## config.mk

```make
export PLATFORM = asap7
export DESIGN_NAME = mux_4x1_rr_arb
export DESIGN_NICKNAME = d
export VERILOG_FILES = /design/src/rtl/tabla_basic_pkg.sv /design/src/rtl/mux_4x1.sv /design/src/rtl/mux_4x1_rr_arb.sv
export SDC_FILE = /design/constraint.sdc
export NUM_CORES = 1
export LEC_CHECK = 0
export BUFFER_PORTS_ARGS = -buffer_cell BUFx2_ASAP7_75t_R
export CORE_MARGIN = 2
export CORE_UTILIZATION = 40
export CORNER = WC
export DETAILED_ROUTE_END_ITERATION = 10
export MAX_ROUTING_LAYER = M5
export PLACE_DENSITY = 0.71
export SYNTH_ARGS = -nofsm -noshare
export SYNTH_HDL_FRONTEND = slang
export SYNTH_SLANG_ARGS = --single-unit
```

## constraint.sdc

```tcl
# times in ps, capacitances in fF
create_clock -name clk -period 590 [get_ports clk]
set_input_delay 147.5 -clock clk [delete_from_list [all_inputs] [get_ports clk]]
set_output_delay 147.5 -clock clk [all_outputs]
set_load 1 [all_outputs]
```

## src/rtl/tabla_basic_pkg.sv

```systemverilog
// Shared constants and helpers for the small 4-input arbitration/mux blocks.
package tabla_basic_pkg;

    localparam int unsigned NUM_IN = 4;
    localparam int unsigned SEL_W  = 2;

    // Next round-robin start index; wraps naturally at 2**SEL_W.
    function automatic logic [SEL_W-1:0] wrap_inc(input logic [SEL_W-1:0] idx);
        return idx + SEL_W'(1);
    endfunction

endpackage

```

## src/rtl/mux_4x1.sv

```systemverilog
// Plain combinational 4:1 word selector.
module mux_4x1
    import tabla_basic_pkg::*;
#(
    parameter int unsigned LEN = 8
) (
    input  logic [LEN-1:0]   in0_i,
    input  logic [LEN-1:0]   in1_i,
    input  logic [LEN-1:0]   in2_i,
    input  logic [LEN-1:0]   in3_i,
    input  logic [SEL_W-1:0] sel_i,
    output logic [LEN-1:0]   out_o
);

    always_comb begin
        out_o = in0_i;
        unique case (sel_i)
            2'd0: out_o = in0_i;
            2'd1: out_o = in1_i;
            2'd2: out_o = in2_i;
            2'd3: out_o = in3_i;
            default: out_o = in0_i;
        endcase
    end

endmodule

```

## src/rtl/mux_4x1_rr_arb.sv

```systemverilog
// Round-robin 4:1 arbiter feeding a 1-deep registered output buffer with valid/ready on both sides.
module mux_4x1_rr_arb
    import tabla_basic_pkg::*;
#(
    parameter int unsigned LEN = 8
) (
    input  logic              clk,
    input  logic              reset,
    input  logic [NUM_IN-1:0] in_valid,
    input  logic [LEN-1:0]    in0,
    input  logic [LEN-1:0]    in1,
    input  logic [LEN-1:0]    in2,
    input  logic [LEN-1:0]    in3,
    output logic [NUM_IN-1:0] in_ready,
    output logic [LEN-1:0]    out,
    output logic [SEL_W-1:0]  sel,
    output logic              out_valid,
    input  logic              out_ready
);

    logic [LEN-1:0]   out_q, out_d;
    logic [SEL_W-1:0] sel_q, sel_d;
    logic             out_valid_q, out_valid_d;
    logic [SEL_W-1:0] ptr_q, ptr_d;

    logic [SEL_W-1:0] grant_idx;
    logic [SEL_W-1:0] scan_idx;
    logic             grant_vld;
    logic             can_load;
    logic             xfer;
    logic [LEN-1:0]   mux_word;

    // First requester at or after ptr, wrapping modulo 4.
    always_comb begin
        grant_vld = 1'b0;
        grant_idx = ptr_q;
        scan_idx  = ptr_q;
        for (int k = 0; k < NUM_IN; k++) begin
            scan_idx = ptr_q + k[SEL_W-1:0];
            if (!grant_vld && in_valid[scan_idx]) begin
                grant_vld = 1'b1;
                grant_idx = scan_idx;
            end
        end
    end

    assign can_load = !out_valid_q || out_ready;

    always_comb begin
        in_ready = '0;
        if (grant_vld && can_load && !reset) begin
            in_ready[grant_idx] = 1'b1;
        end
    end

    assign xfer = |(in_ready & in_valid);

    mux_4x1 #(
        .LEN(LEN)
    ) u_mux (
        .in0_i(in0),
        .in1_i(in1),
        .in2_i(in2),
        .in3_i(in3),
        .sel_i(grant_idx),
        .out_o(mux_word)
    );

    always_comb begin
        out_d       = out_q;
        sel_d       = sel_q;
        out_valid_d = out_valid_q;
        ptr_d       = ptr_q;
        if (xfer) begin
            out_d       = mux_word;
            sel_d       = grant_idx;
            out_valid_d = 1'b1;
            ptr_d       = wrap_inc(grant_idx);
        end else if (out_valid_q && out_ready) begin
            out_valid_d = 1'b0;
        end
    end

    always_ff @(posedge clk) begin
        if (reset) begin
            out_q       <= '0;
            sel_q       <= '0;
            out_valid_q <= 1'b0;
            ptr_q       <= '0;
        end else begin
            out_q       <= out_d;
            sel_q       <= sel_d;
            out_valid_q <= out_valid_d;
            ptr_q       <= ptr_d;
        end
    end

    assign out       = out_q;
    assign sel       = sel_q;
    assign out_valid = out_valid_q;

endmodule

```

Word-level counts from Yosys, hierarchy flattened

Index checks and enable logic that the tools add are counted.

Flip-flop bits (word level): 13
Input bits: 39

Add/subtract/negate cells: 4
Muxes and demuxes: 21
Reduce and logical (&&, ||, !) cells: 16
Equality and inequality tests: 3
Bitwise operators: 1
Magnitude comparators: 6

Operators with widths:

| operator                                                           | count |
|---|---|
| one-hot mux 8 bit (4 select lines)                                 | 1 |
| < comparator 2 x 3 -> 1 bit (second input constant)                | 5 |
| two-way mux 1 bit                                                  | 11 |
| binary-select mux 1 bit (select 2 bit)                             | 4 |
| logical AND 1 bit                                                  | 7 |
| two-way mux 2 bit                                                  | 3 |
| logical NOT 1 bit                                                  | 5 |
| adder 2 x 1 -> 2 bit (second input constant)                       | 2 |
| adder 2 bit (second input constant)                                | 2 |
| AND 4 bit                                                          | 1 |
| equality test 2 bit (second input constant)                        | 2 |
| two-way mux 4 bit                                                  | 1 |
| OR reduction 4 bit                                                 | 1 |
| demux 1 bit (select 2 bit)                                         | 1 |
| equality test 2 x 1 -> 1 bit (second input constant)               | 1 |
| greater-or-equal comparator 2 x 1 -> 1 bit (second input constant) | 1 |
| logical NOT 2 bit                                                  | 1 |
| nonzero test 2 bit                                                 | 1 |
| logical OR 1 bit                                                   | 1 |

Depth between registers and ports, before layout

Gate-level depths: netlist of the first run.

Depth after elaboration: 20
Depth in mapped cells: 8
Mapped depth without buffers: 5

Hierarchy

A second synthesis of the first run with hierarchy kept.

Cell total of the unflattened synthesis: 150
Area total of the unflattened synthesis: 16.402 sq um

By module, submodules not included:

| module         | instances | cells an instance | area each (sq um) |
|---|---|---|---|
| mux_4x1_rr_arb | 1         | 90                | 10.862 |
| mux_4x1        | 1         | 60                | 5.540 |

Worst setup path before layout of the first run

Ideal clock, no wire load.

Kind: input -> output
Start point: in in_valid[2]
End point: out in_ready[1]
Arrival: 400.4 ps
Required time: 442.5 ps
Setup slack: 42.1 ps
Stages: 6
Cell sequence: OR2x2 AO22x1 AO222x2 NOR2x1 BUFx2 AND3x1

Word-level cells in the longest chain between the ends: 17
Elaborated cells on any way between the ends: 29
Those cells by class: order compare: 2; mux: 18; reduce/logical: 9

Ends and longest elaborated chain:

| item                                                                                                                   | RTL line             | text |
|---|---|---|
| from (decl)                                                                                                            | mux_4x1_rr_arb.sv:9  | `input logic [NUM_IN-1:0] in_valid,` |
| binary-select mux 1 bit (select 2 bit)                                                                                 | mux_4x1_rr_arb.sv:40 | `if (!grant_vld && in_valid[scan_idx]) begin` |
| two-way mux 1 bit (implied by the code)                                                                                | mux_4x1_rr_arb.sv:40 |  |
| two-way mux 1 bit                                                                                                      | mux_4x1_rr_arb.sv:40 |  |
| logical NOT 1 bit                                                                                                      | mux_4x1_rr_arb.sv:40 |  |
| logical AND 1 bit                                                                                                      | mux_4x1_rr_arb.sv:40 |  |
| two-way mux 1 bit                                                                                                      | mux_4x1_rr_arb.sv:40 |  |
| logical NOT 1 bit                                                                                                      | mux_4x1_rr_arb.sv:40 |  |
| logical AND 1 bit                                                                                                      | mux_4x1_rr_arb.sv:40 |  |
| two-way mux 1 bit                                                                                                      | mux_4x1_rr_arb.sv:40 |  |
| logical NOT 1 bit                                                                                                      | mux_4x1_rr_arb.sv:40 |  |
| logical AND 1 bit                                                                                                      | mux_4x1_rr_arb.sv:40 |  |
| two-way mux 2 bit                                                                                                      | mux_4x1_rr_arb.sv:40 |  |
| < comparator 2 x 3 -> 1 bit (implied by the code) / greater-or-equal comparator 2 x 1 -> 1 bit (equally long branches) | mux_4x1_rr_arb.sv:52 | `in_ready[grant_idx] = 1'b1;` |
| logical AND 1 bit (implied by the code)                                                                                | mux_4x1_rr_arb.sv:52 |  |
| two-way mux 1 bit (implied by the code)                                                                                | mux_4x1_rr_arb.sv:52 |  |
| demux 1 bit (select 2 bit)                                                                                             | mux_4x1_rr_arb.sv:52 |  |
| two-way mux 4 bit (*)                                                                                                  | mux_4x1_rr_arb.sv:51 | `if (grant_vld && can_load && !reset) begin` |
| to (decl)                                                                                                              | mux_4x1_rr_arb.sv:14 | `output logic [NUM_IN-1:0] in_ready,` |

Every way passes the cells marked *; elsewhere a longest branch is shown, timed or not. The select of a mux whose other input is x is not followed.

Worst setup path in the final report of the first run

Ends and elaborated chain as after synthesis.

==> metrics.cfg, run 1 <==
[run_status]
status = complete, no violations

[layout]
stdcell_count = 215
postLayoutCellArea_um2 = 18.9
antennaDiodeCount = 0
syn2layout_area_growth_pct = 36.2
nets = 213
drive_gt1_share_pct = 51.4

[sta]
setup_violations = 0
tightest_slew_ps = 124
slew_headroom_pct = 61.4
slew_viol_final = 0
min_period_ps = 578
finClkSkew_ps = 4.05
fmax_ghz = 1.73
finalHoldViolCount = 0
fin_setup_tns_ps = 0
grt_setup_unrepaired = no
finalCritPeriodShare_pct = 98.0

[setup_path]
crit_path_frequent_cell = BUFx2
start_kind = primary input
setup.worst_path.class = primary input to primary output
path_cells = BUFx2, OR2x2, AO22x1, AO222x2, NOR2x1, AND3x1, BUFx2
worstPathMaxFanout = 6
r2r_cells = 6
cp-end-kind = primary output
cpPeakStageDelay_ps = 67
crit_slowest_cell = AO222x2
arrival_ps = 431
crit_required_ps = 443

[yosys]
yosys_warnings = 1
synth-seq-cells = 13
yosys-top-cells-area = DFFHQNx1 27%, AND3x1 13%, AO221x1 9.4%
synth_top_area_cell = DFFHQNx1
synth_fp_nets = 158
synth_top_area_share_pct = 27.3
synthCells = 119
synth_flop_cell = DFFHQNx1
avgSynthCellArea_um2 = 0.117
yosysSeqAreaShare_pct = 27.3
synth_cell_type_count = 26
syn-cell-area_um2 = 13.9
async_flop_share_pct = 0

[clocking]
cts_tree = done
numClockSinks = 13
clock_path_buffers = 2
cts_buffers = 3
root_buffer = BUFx2
clk_latency_ps = 60
h-tree-depth = 1
postCtsSetupBuffers = 0
cts.clk_slew.worst_paths_ps = 36

[min_path]
hp-class = register to register
holdPathStages = 2

[power]
switching_share_pct = 32.8
pwr-share-clk_pct = 14.4
finalPower_uw = 81.1
vdd_drop_max_mv = 2.46
p_switching_uw = 26.6
powerDensity_nw_per_um2 = 4290
p_comb_share_pct = 49.2
p_int_uw = 54.2
pwr-share-seq_pct = 36.4
power.leakage_uw = 0.217

[floorplanning]
ioPinCount = 54
fp.dieW_um = 9.89
dieArea_um2 = 97.9
start_util_pct = 42.0
core_area_um2 = 33.1
die_y_um = 9.89
num_rows = 21

[place]
place_inst = 211
portBuffers = 53
gp_congestion = 0.542
dpl_cell_area_um2 = 18.6
dp_hpwl_um = 340

[drt]
ant_nets = 0
wl_per_cell_um = 1.82
first_iter_violations = 41
firstDrtPassIters = 2
routed_wl_um = 391
vias = 1340
via_per_inst = 6.23
drc = 0

[grt]
grtUsageTotal_pct = 6.36
grt_pass1_wl_um = 625
grt_pass1_vias = 1309
overflow = 0
grt_max_degree = 15

[flow_run]
drv_cap = 0

==> power by group through the flow <==
| stage | Clock (µW) | Sequential (µW) | Combinational, µW |
|---|---|---|---|
| 5_1_grt | 12.6 | 29.8 | 42.3 |
| 4_1_cts | 11.8 | 29.4 | 40.4 |
| 3_5_place_dp | 0 | 30.2 | 40.3 |
| 6_report | 11.7 | 29.5 | 39.9 |
| 3_3_place_gp | 0 | 30.2 | 39.8 |
| 2_1_floorplan | 0 | 29.0 | 31.9 |
==> worst paths after layout <==
path	slack, ps	endpoint	startpoint
hold / removal	96	sel[0]	sel[0]
hold reg to reg	96	sel[0]	sel[0]
setup / recovery	12	in_ready[1]	in_valid[2]
setup reg to reg	166	out[2]	ptr_q[1]
==> cell usage in the layout (no fill, tap or decap), types with 4 or more instances in the layout <==
cell type / count
NOR2x1: 4
DFFHQNx1: 12
BUFx2: 62
AND3x1: 20
OA211x2: 8
INVx1: 15
OA21x2: 8
AO221x1: 9
OR2x2: 4
AO21x1: 11
==> per-stage QoR <==
stage | setup slack (ps) | hold slack, ps | utilization [%]
after floorplan | 42.1 | 98.4 | -
after global placement | 14.5 | 96.9 | 56.3
after detailed placement | 11.4 | 97.2 | 56.3
after CTS | 11.3 | 97.1 | 57.2
after global routing | 4.21 | 101 | 57.2
final | 11.9 | 96.2 | 57.2
==> state kept, by name (all words and copies together) (netlist names) <==
name and cells:
sel 2, out 8, ptr_q 2, out_valid 1
==> kinds of logic (layout without fill, tap and decap cells) <==
logic type	after synthesis	count (layout)	share of synthesized area [%]
xor gates and xnor gates	1	1	1.15
and+or+nand+nor	35	35	22.2
buffers and inverters	25	79	11.0
AOI/OAI and AO/OA	45	45	38.3
DFF	13	13	27.3
==> area by class of cell <==
cell class,count,area (µm²)
Sequential cell,13,3.81
Tap cell,42,1.22
Clock buffer,4,0.292
Multi-Input combinational cell,81,8.57
Fill cell,183,14.1
Timing Repair Buffer,59,4.32
Inverter,16,0.714
==> worst max-delay path, delay by kind of cell <==
family | cells | cell delay [ps]
compound gates | 2 | 106
simple gates | 3 | 111
buf+inv | 2 | 64
==> synth_stat cells (2+ instances only) <==
library cell and instances:
AND2x2 2, AND3x1 20, AO21x1 11, AO221x1 9, AO22x1 3, AOI21x1 2
BUFx2 4, BUFx3 3, DFFHQNx1 13, INVx1 15, NAND2x1 2, NOR2x1 4
OA211x2 8, OA21x2 8, OR2x2 4
==> repair_timing <==
item / in CTS / in global routing
gates resized for setup: 0 / 1
hold buffers: 0 / 0
endpoints found under the setup margin: 0 / 3
hold endpoints to repair: 0 / 0
==> layer usage <==
layer / up-vias / GRT usage (%) / wire, µm
M3: 92 / 8.80 / 174
M2: 675 / 10.2 / 146
M4: 29 / 1.89 / 37
M5: 0 / 3.13 / 33
M7: - / - / 0
M6: 0 / - / 0
M1: 544 / - / -
(Power assumes the default switching activity.)
==> run 2, diff against run 1 <==
--- a/config.mk
+++ b/config.mk
@@ -6,12 +6,14 @@
 export NUM_CORES = 1
 export LEC_CHECK = 0
 export BUFFER_PORTS_ARGS = -buffer_cell BUFx2_ASAP7_75t_R
+export CORE_ASPECT_RATIO = 1.25
 export CORE_MARGIN = 2
 export CORE_UTILIZATION = 40
 export CORNER = WC
 export DETAILED_ROUTE_END_ITERATION = 10
+export GPL_TIMING_DRIVEN = 0
 export MAX_ROUTING_LAYER = M5
-export PLACE_DENSITY = 0.71
+export PLACE_DENSITY = 0.73
 export SYNTH_ARGS = -nofsm -noshare
 export SYNTH_HDL_FRONTEND = slang
 export SYNTH_SLANG_ARGS = --single-unit
==> run 2 against run 1 <==
Effect of this change:
- utilization rose by 4.8 points
- combinational power rose by 15%
- clock skew rose by 0.64 ps
- non-clock buffer count rose by 7
- sequential share of layout area fell by 1.1 points
- register-to-register slack improved by 23 ps
- global-route usage rose by 0.49 points
- critical path type unchanged
- highest routed layer unchanged
==> metrics.cfg, run 2 (synthesized netlist as in run 1, its figures left out) <==
[sta]
slew_headroom_pct = 54.8  ; -6.6 points
finalCritPeriodShare_pct = 97.5  ; -0.48 points
grt_setup_unrepaired = no
setup_ws_ps = 14.8  ; +2.84 ps
hold_ws_ps = 97.4  ; +1.15 ps
finClkSkew_ps = 4.69  ; +0.640 ps
tightest_slew_ps = 145  ; +21.0 ps
setup_violations = 0  ; unchanged
fmax_ghz = 1.74  ; +0.49%
finalHoldViolCount = 0  ; unchanged
min_period_ps = 575  ; -2.84 ps
slew_viol_final = 0  ; unchanged

[min_path]
hp-class = register to register

[grt]
overflow = 0  ; unchanged
grt_pass1_wl_um = 668  ; +6.9%
use_m2_pct = 10.0  ; -0.20 points
use_m4_pct = 2.32  ; +0.43 points
grtUsageTotal_pct = 6.84  ; +0.49 points
grt.m3_usage_pct = 9.77  ; +0.97 points
grt_max_degree = 12  ; -3
top_usage_layer = M2
grt_pass1_vias = 1356  ; +3.6%

[clocking]
root_buffer = BUFx2
cts_tree = done
cts_buffers = 3  ; unchanged
cts.clk_slew.worst_paths_ps = 37  ; about the same
numClockSinks = 13  ; unchanged
clk_latency_ps = 61  ; about the same
clock_path_buffers = 2  ; unchanged
h-tree-depth = 1  ; unchanged
holdBufCountCts = 0  ; unchanged

[floorplanning]
num_rows = 23  ; +9.5%
ioPinCount = 54  ; unchanged
core_area_um2 = 32.2  ; -2.6%
die_y_um = 10.6  ; +7.0%
dieArea_um2 = 98.2  ; +0.31%
fp.dieW_um = 9.27  ; -6.3%
start_util_pct = 43.2  ; +1.1 points

[flow_run]
drv_cap = 0  ; unchanged

[drt]
vias = 1401  ; +4.6%
first_iter_violations = 27  ; -34%
drc = 0  ; unchanged
via_per_inst = 6.20  ; -0.54%
wl_per_cell_um = 1.92  ; +5.8%
routed_wl_um = 435  ; +11%
ant_nets = 0  ; unchanged
firstDrtPassIters = 3  ; +1

[power]
power.leakage_uw = 0.236  ; +8.7%
vdd_drop_max_mv = 2.80  ; +14%
powerDensity_nw_per_um2 = 4320  ; +0.77%

[setup_path]
arrival_ps = 428  ; -3 ps
crit_required_ps = 443  ; about the same
cp-end-kind = primary output
worstPathMaxFanout = 10  ; +4
setup.worst_path.class = primary input to primary output
start_kind = primary input

[place]
portBuffers = 53  ; unchanged
place_inst = 218  ; +3.3%
dpl_cell_area_um2 = 19.1  ; +2.6%
pre_cts_ws_ps = -41.1  ; -52.5 ps
gp_congestion = 0.566  ; +4.5%
dp_hpwl_um = 353  ; +3.8%

[layout]
final_cell_mix = 61 x BUFx2, 20 x AND3x1, 15 x INVx1
syn2layout_area_growth_pct = 43.8
utilization_pct = 62.0  ; +4.8 points
postLayoutCellArea_um2 = 20.0  ; +5.5%
antennaDiodeCount = 0  ; unchanged
largest_reg_flops = 8  ; unchanged
stdcell_count = 226  ; +5.1%
drive_gt1_share_pct = 53.9  ; +2.4 points
nFillCells = 192  ; +4.9%
final_common_cell = BUFx2
nets = 220  ; +3.3%

[run_status]
status = complete, no violations

## run 2: worst max-delay path, stage by stage
cell	delay, ps
BUFx3	29
AO21x1	37
AO221x1	52
BUFx6f	36
NAND2x2	22
BUFx6f	35
AND3x1	37
BUFx2	29
## run 2: layout make-up
class / instances / area, µm² / share of cell area (%)
inverter: 16 / 0.714 / 3.58
multi-input combinational: 81 / 8.69 / 43.5
tap: 46 / 1.34 / 6.72
clock buffer: 4 / 0.292 / 1.46
sequential: 13 / 3.79 / 19.0
buffer: 7 / 0.744 / 3.72
timing repair buffer: 59 / 4.40 / 22.0
## run 2: where the power goes
part | total, µW | switching [µW] | leakage (µW) | internal (µW)
combinational | 46.0 | 20.8 | 0.196 | 25.0
sequential | 28.2 | 1.24 | 0.0365 | 27.0
clock | 12.0 | 6.67 | 0.00377 | 5.35
total | 86.3 | 28.7 | 0.236 | 57.4
## run 2: metal layers
layer	vias to the layer above	routed length (µm)	share of wire [%]
M7	-	0	0
M6	0	0	0
M5	0	42	9.7
M4	28	48	11
M3	98	192	44
M2	717	152	35
M1	558	-	-
## run 2: path summary, 6_finish.rpt
check	cells past startpoint	start	slack, ps	endpoint
setup / recovery	8	in_valid[0]	15	in_ready[2]
hold / removal	2	sel[0]	97	sel[0]
setup reg to reg	6	ptr_q[0]	189	out[4]
hold reg to reg	2	sel[0]	97	sel[0]
## run 2: what timing repair did
action,in CTS,in global routing
endpoints found under the setup margin,3,4
resized for setup,7,3
pin swaps,2,3
setup buffers,3,3
## run 2: per-stage QoR
stage,power (µW),TNS [ps]
after floorplan,60.9,0
after global placement,72.4,-88.3
after detailed placement,72.8,-97.6
after CTS,86.1,0
after global routing,89.5,0
final,86.3,0
==> run 3, diff against run 2 <==
--- a/config.mk
+++ b/config.mk
@@ -12,8 +12,9 @@
 export CORNER = WC
 export DETAILED_ROUTE_END_ITERATION = 10
 export GPL_TIMING_DRIVEN = 0
+export HOLD_SLACK_MARGIN = 3.0
 export MAX_ROUTING_LAYER = M5
-export PLACE_DENSITY = 0.73
+export PLACE_DENSITY = 0.75
 export SYNTH_ARGS = -nofsm -noshare
 export SYNTH_HDL_FRONTEND = slang
 export SYNTH_SLANG_ARGS = --single-unit
==> run 3 against run 2 <==
Effect of this change:
- first-iteration DRC count fell by 37%
- utilization did not move
- routed wire length fell by 6.2%
- clock skew fell by 0.51 ps
- combinational power fell by 1%
- critical path type unchanged
- highest routed layer unchanged
==> metrics.cfg, run 3 (synthesized netlist as in run 1, its figures left out) <==
[sta]
finClkSkew_ps = 4.18  ; -0.513 ps
finalCritPeriodShare_pct = 97.2  ; -0.33 points
slew_headroom_pct = 60.2  ; +5.4 points
setup_violations = 0  ; unchanged
min_period_ps = 573  ; -1.97 ps
setup_ws_ps = 16.7  ; +1.97 ps
hold_ws_ps = 97.8  ; +0.457 ps
grt_setup_unrepaired = no
finalHoldViolCount = 0  ; unchanged
tightest_slew_ps = 127  ; -17.2 ps
fmax_ghz = 1.74  ; +0.34%
slew_viol_final = 0  ; unchanged

[layout]
antennaDiodeCount = 0  ; unchanged
postLayoutCellArea_um2 = 20.0  ; unchanged
drive_gt1_share_pct = 54.1  ; +0.25 points
nets = 221  ; +0.45%
syn2layout_area_growth_pct = 43.8  ; unchanged
nFillCells = 191  ; -0.52%
final_cell_mix = 63 x BUFx2, 20 x AND3x1, 15 x INVx1
final_common_cell = BUFx2
largest_reg_flops = 8  ; unchanged

[place]
dp_hpwl_um = 347  ; -1.6%
dpl_cell_area_um2 = 19.1  ; unchanged
pre_cts_ws_ps = -40.3  ; +0.846 ps
gp_congestion = 0.544  ; -3.9%
portBuffers = 53  ; unchanged

[grt]
overflow = 0  ; unchanged
grt_pass1_wl_um = 636  ; -4.8%
grt_pass1_vias = 1306  ; -3.7%
grt_max_degree = 12  ; unchanged
grtUsageTotal_pct = 6.44  ; -0.40 points

[min_path]
hp-class = register to register

[run_status]
status = complete, no violations

[floorplanning]
core_area_um2 = 32.2  ; unchanged
num_rows = 23  ; unchanged
dieArea_um2 = 98.2  ; unchanged
die_y_um = 10.6  ; unchanged
ioPinCount = 54  ; unchanged
start_util_pct = 43.2  ; unchanged
fp.dieW_um = 9.27  ; unchanged

[setup_path]
path_cells = BUFx3, OR2x2, AO22x1, AO222x2, BUFx3, AND4x1, BUFx2
worstPathMaxFanout = 11  ; +1
regToRegEndpoint = out[4]
crit_required_ps = 443  ; about the same
crit_start = in_valid[2]
start_kind = primary input
path_buf_inv = 3  ; -1
critical_path_depth = 7  ; -1
timing.rr.start = ptr_q[0]
crit_slowest_cell = AO222x2
cp-endpoint = in_ready[0]
r2r_cells = 8  ; +2
critPathTopFamily = compound AO/OA/AOI/OAI gates
cp-end-kind = primary output
r2r_slack_ps = 162  ; -28 ps
crit_path_frequent_cell = BUFx3
arrival_ps = 426  ; -2 ps
setup.worst_path.class = primary input to primary output
cpPeakStageDelay_ps = 72  ; +20 ps

[drt]
ant_nets = 0  ; unchanged
wl_per_cell_um = 1.80  ; -6.6%
firstDrtPassIters = 2  ; -1
vias = 1394  ; -0.50%
drc = 0  ; unchanged
via_per_inst = 6.14  ; -0.94%
routed_wl_um = 408  ; -6.2%
first_iter_violations = 17  ; -37%

[clocking]
numClockSinks = 13  ; unchanged
clock_path_buffers = 2  ; unchanged
root_buffer = BUFx2
holdBufCountCts = 0  ; unchanged
clk_latency_ps = 61  ; about the same
cts.clk_slew.worst_paths_ps = 36  ; about the same
cts_buffers = 3  ; unchanged
h-tree-depth = 1  ; unchanged
cts_tree = done

[power]
vdd_drop_max_mv = 3.09  ; +10%
finalPower_uw = 85.5  ; -0.86%
powerDensity_nw_per_um2 = 4280  ; -0.86%
power.leakage_uw = 0.235  ; -0.29%

[flow_run]
drv_cap = 0  ; unchanged

## run 3: worst min path at each step
stage / from / endpoint / slack, ps / depth (start not counted)
5_1_grt: reset / out_valid / 103 / 2
3_5_place_dp: sel[0] / sel[0] / 100 / 2
2_1_floorplan: ptr_q[0] / ptr_q[0] / 98 / 1
3_3_place_gp: sel[0] / sel[0] / 97 / 2
4_1_cts: sel[0] / sel[0] / 100 / 2
6_report: sel[0] / sel[0] / 98 / 2
## run 3: layer usage
metal / wire length [µm] / vias up / GRT usage [%]
M1: - / 560 / -
M2: 154 / 716 / 10.2
M3: 174 / 91 / 8.72
M4: 43 / 27 / 2.07
M5: 36 / 0 / 3.46
M6: 0 / 0 / -
M7: 0 / - / -
## run 3: area by class of cell
| class | instances | area (µm²) | area share [%] |
|---|---|---|---|
| Buffer | 7 | 0.729 | 3.65 |
| Clock buffer | 4 | 0.292 | 1.46 |
| Inverter | 16 | 0.714 | 3.58 |
| Multi-Input combinational cell | 81 | 8.69 | 43.5 |
| Sequential cell | 13 | 3.79 | 19.0 |
| Tap cell | 46 | 1.34 | 6.72 |
| Timing Repair Buffer | 60 | 4.42 | 22.1 |
## run 3: worst min-delay path, delay by kind of cell (launching register included)
kind | cells | cell delay, ps
AO/OA/AOI/OAI | 1 | 31
buffers and inverters | 1 | 15
flip-flops | 1 | 75
## run 3: metrics by stage
step,setup TNS (ps),instances,utilization [%]
floorplan,0,119,-
global placement,-83.7,218,59.3
detailed placement,-95.8,218,59.3
CTS,0,225,61.6
global route,0,227,62.0
finish,0,227,62.0
## run 3: report_power, final
group | total [µW] | internal (µW) | leakage (µW) | switching [µW]
combinational | 45.5 | 25.1 | 0.195 | 20.2
clock | 11.7 | 5.34 | 0.00377 | 6.35
sequential | 28.3 | 27.0 | 0.0365 | 1.32
total | 85.5 | 57.4 | 0.235 | 27.9
## run 3: what timing repair did
item | in CTS | in global routing
cloned | 0 | 0
resized for setup | 7 | 2
pin swaps | 2 | 4
setup endpoints to repair | 3 | 4
setup buffers | 4 | 3
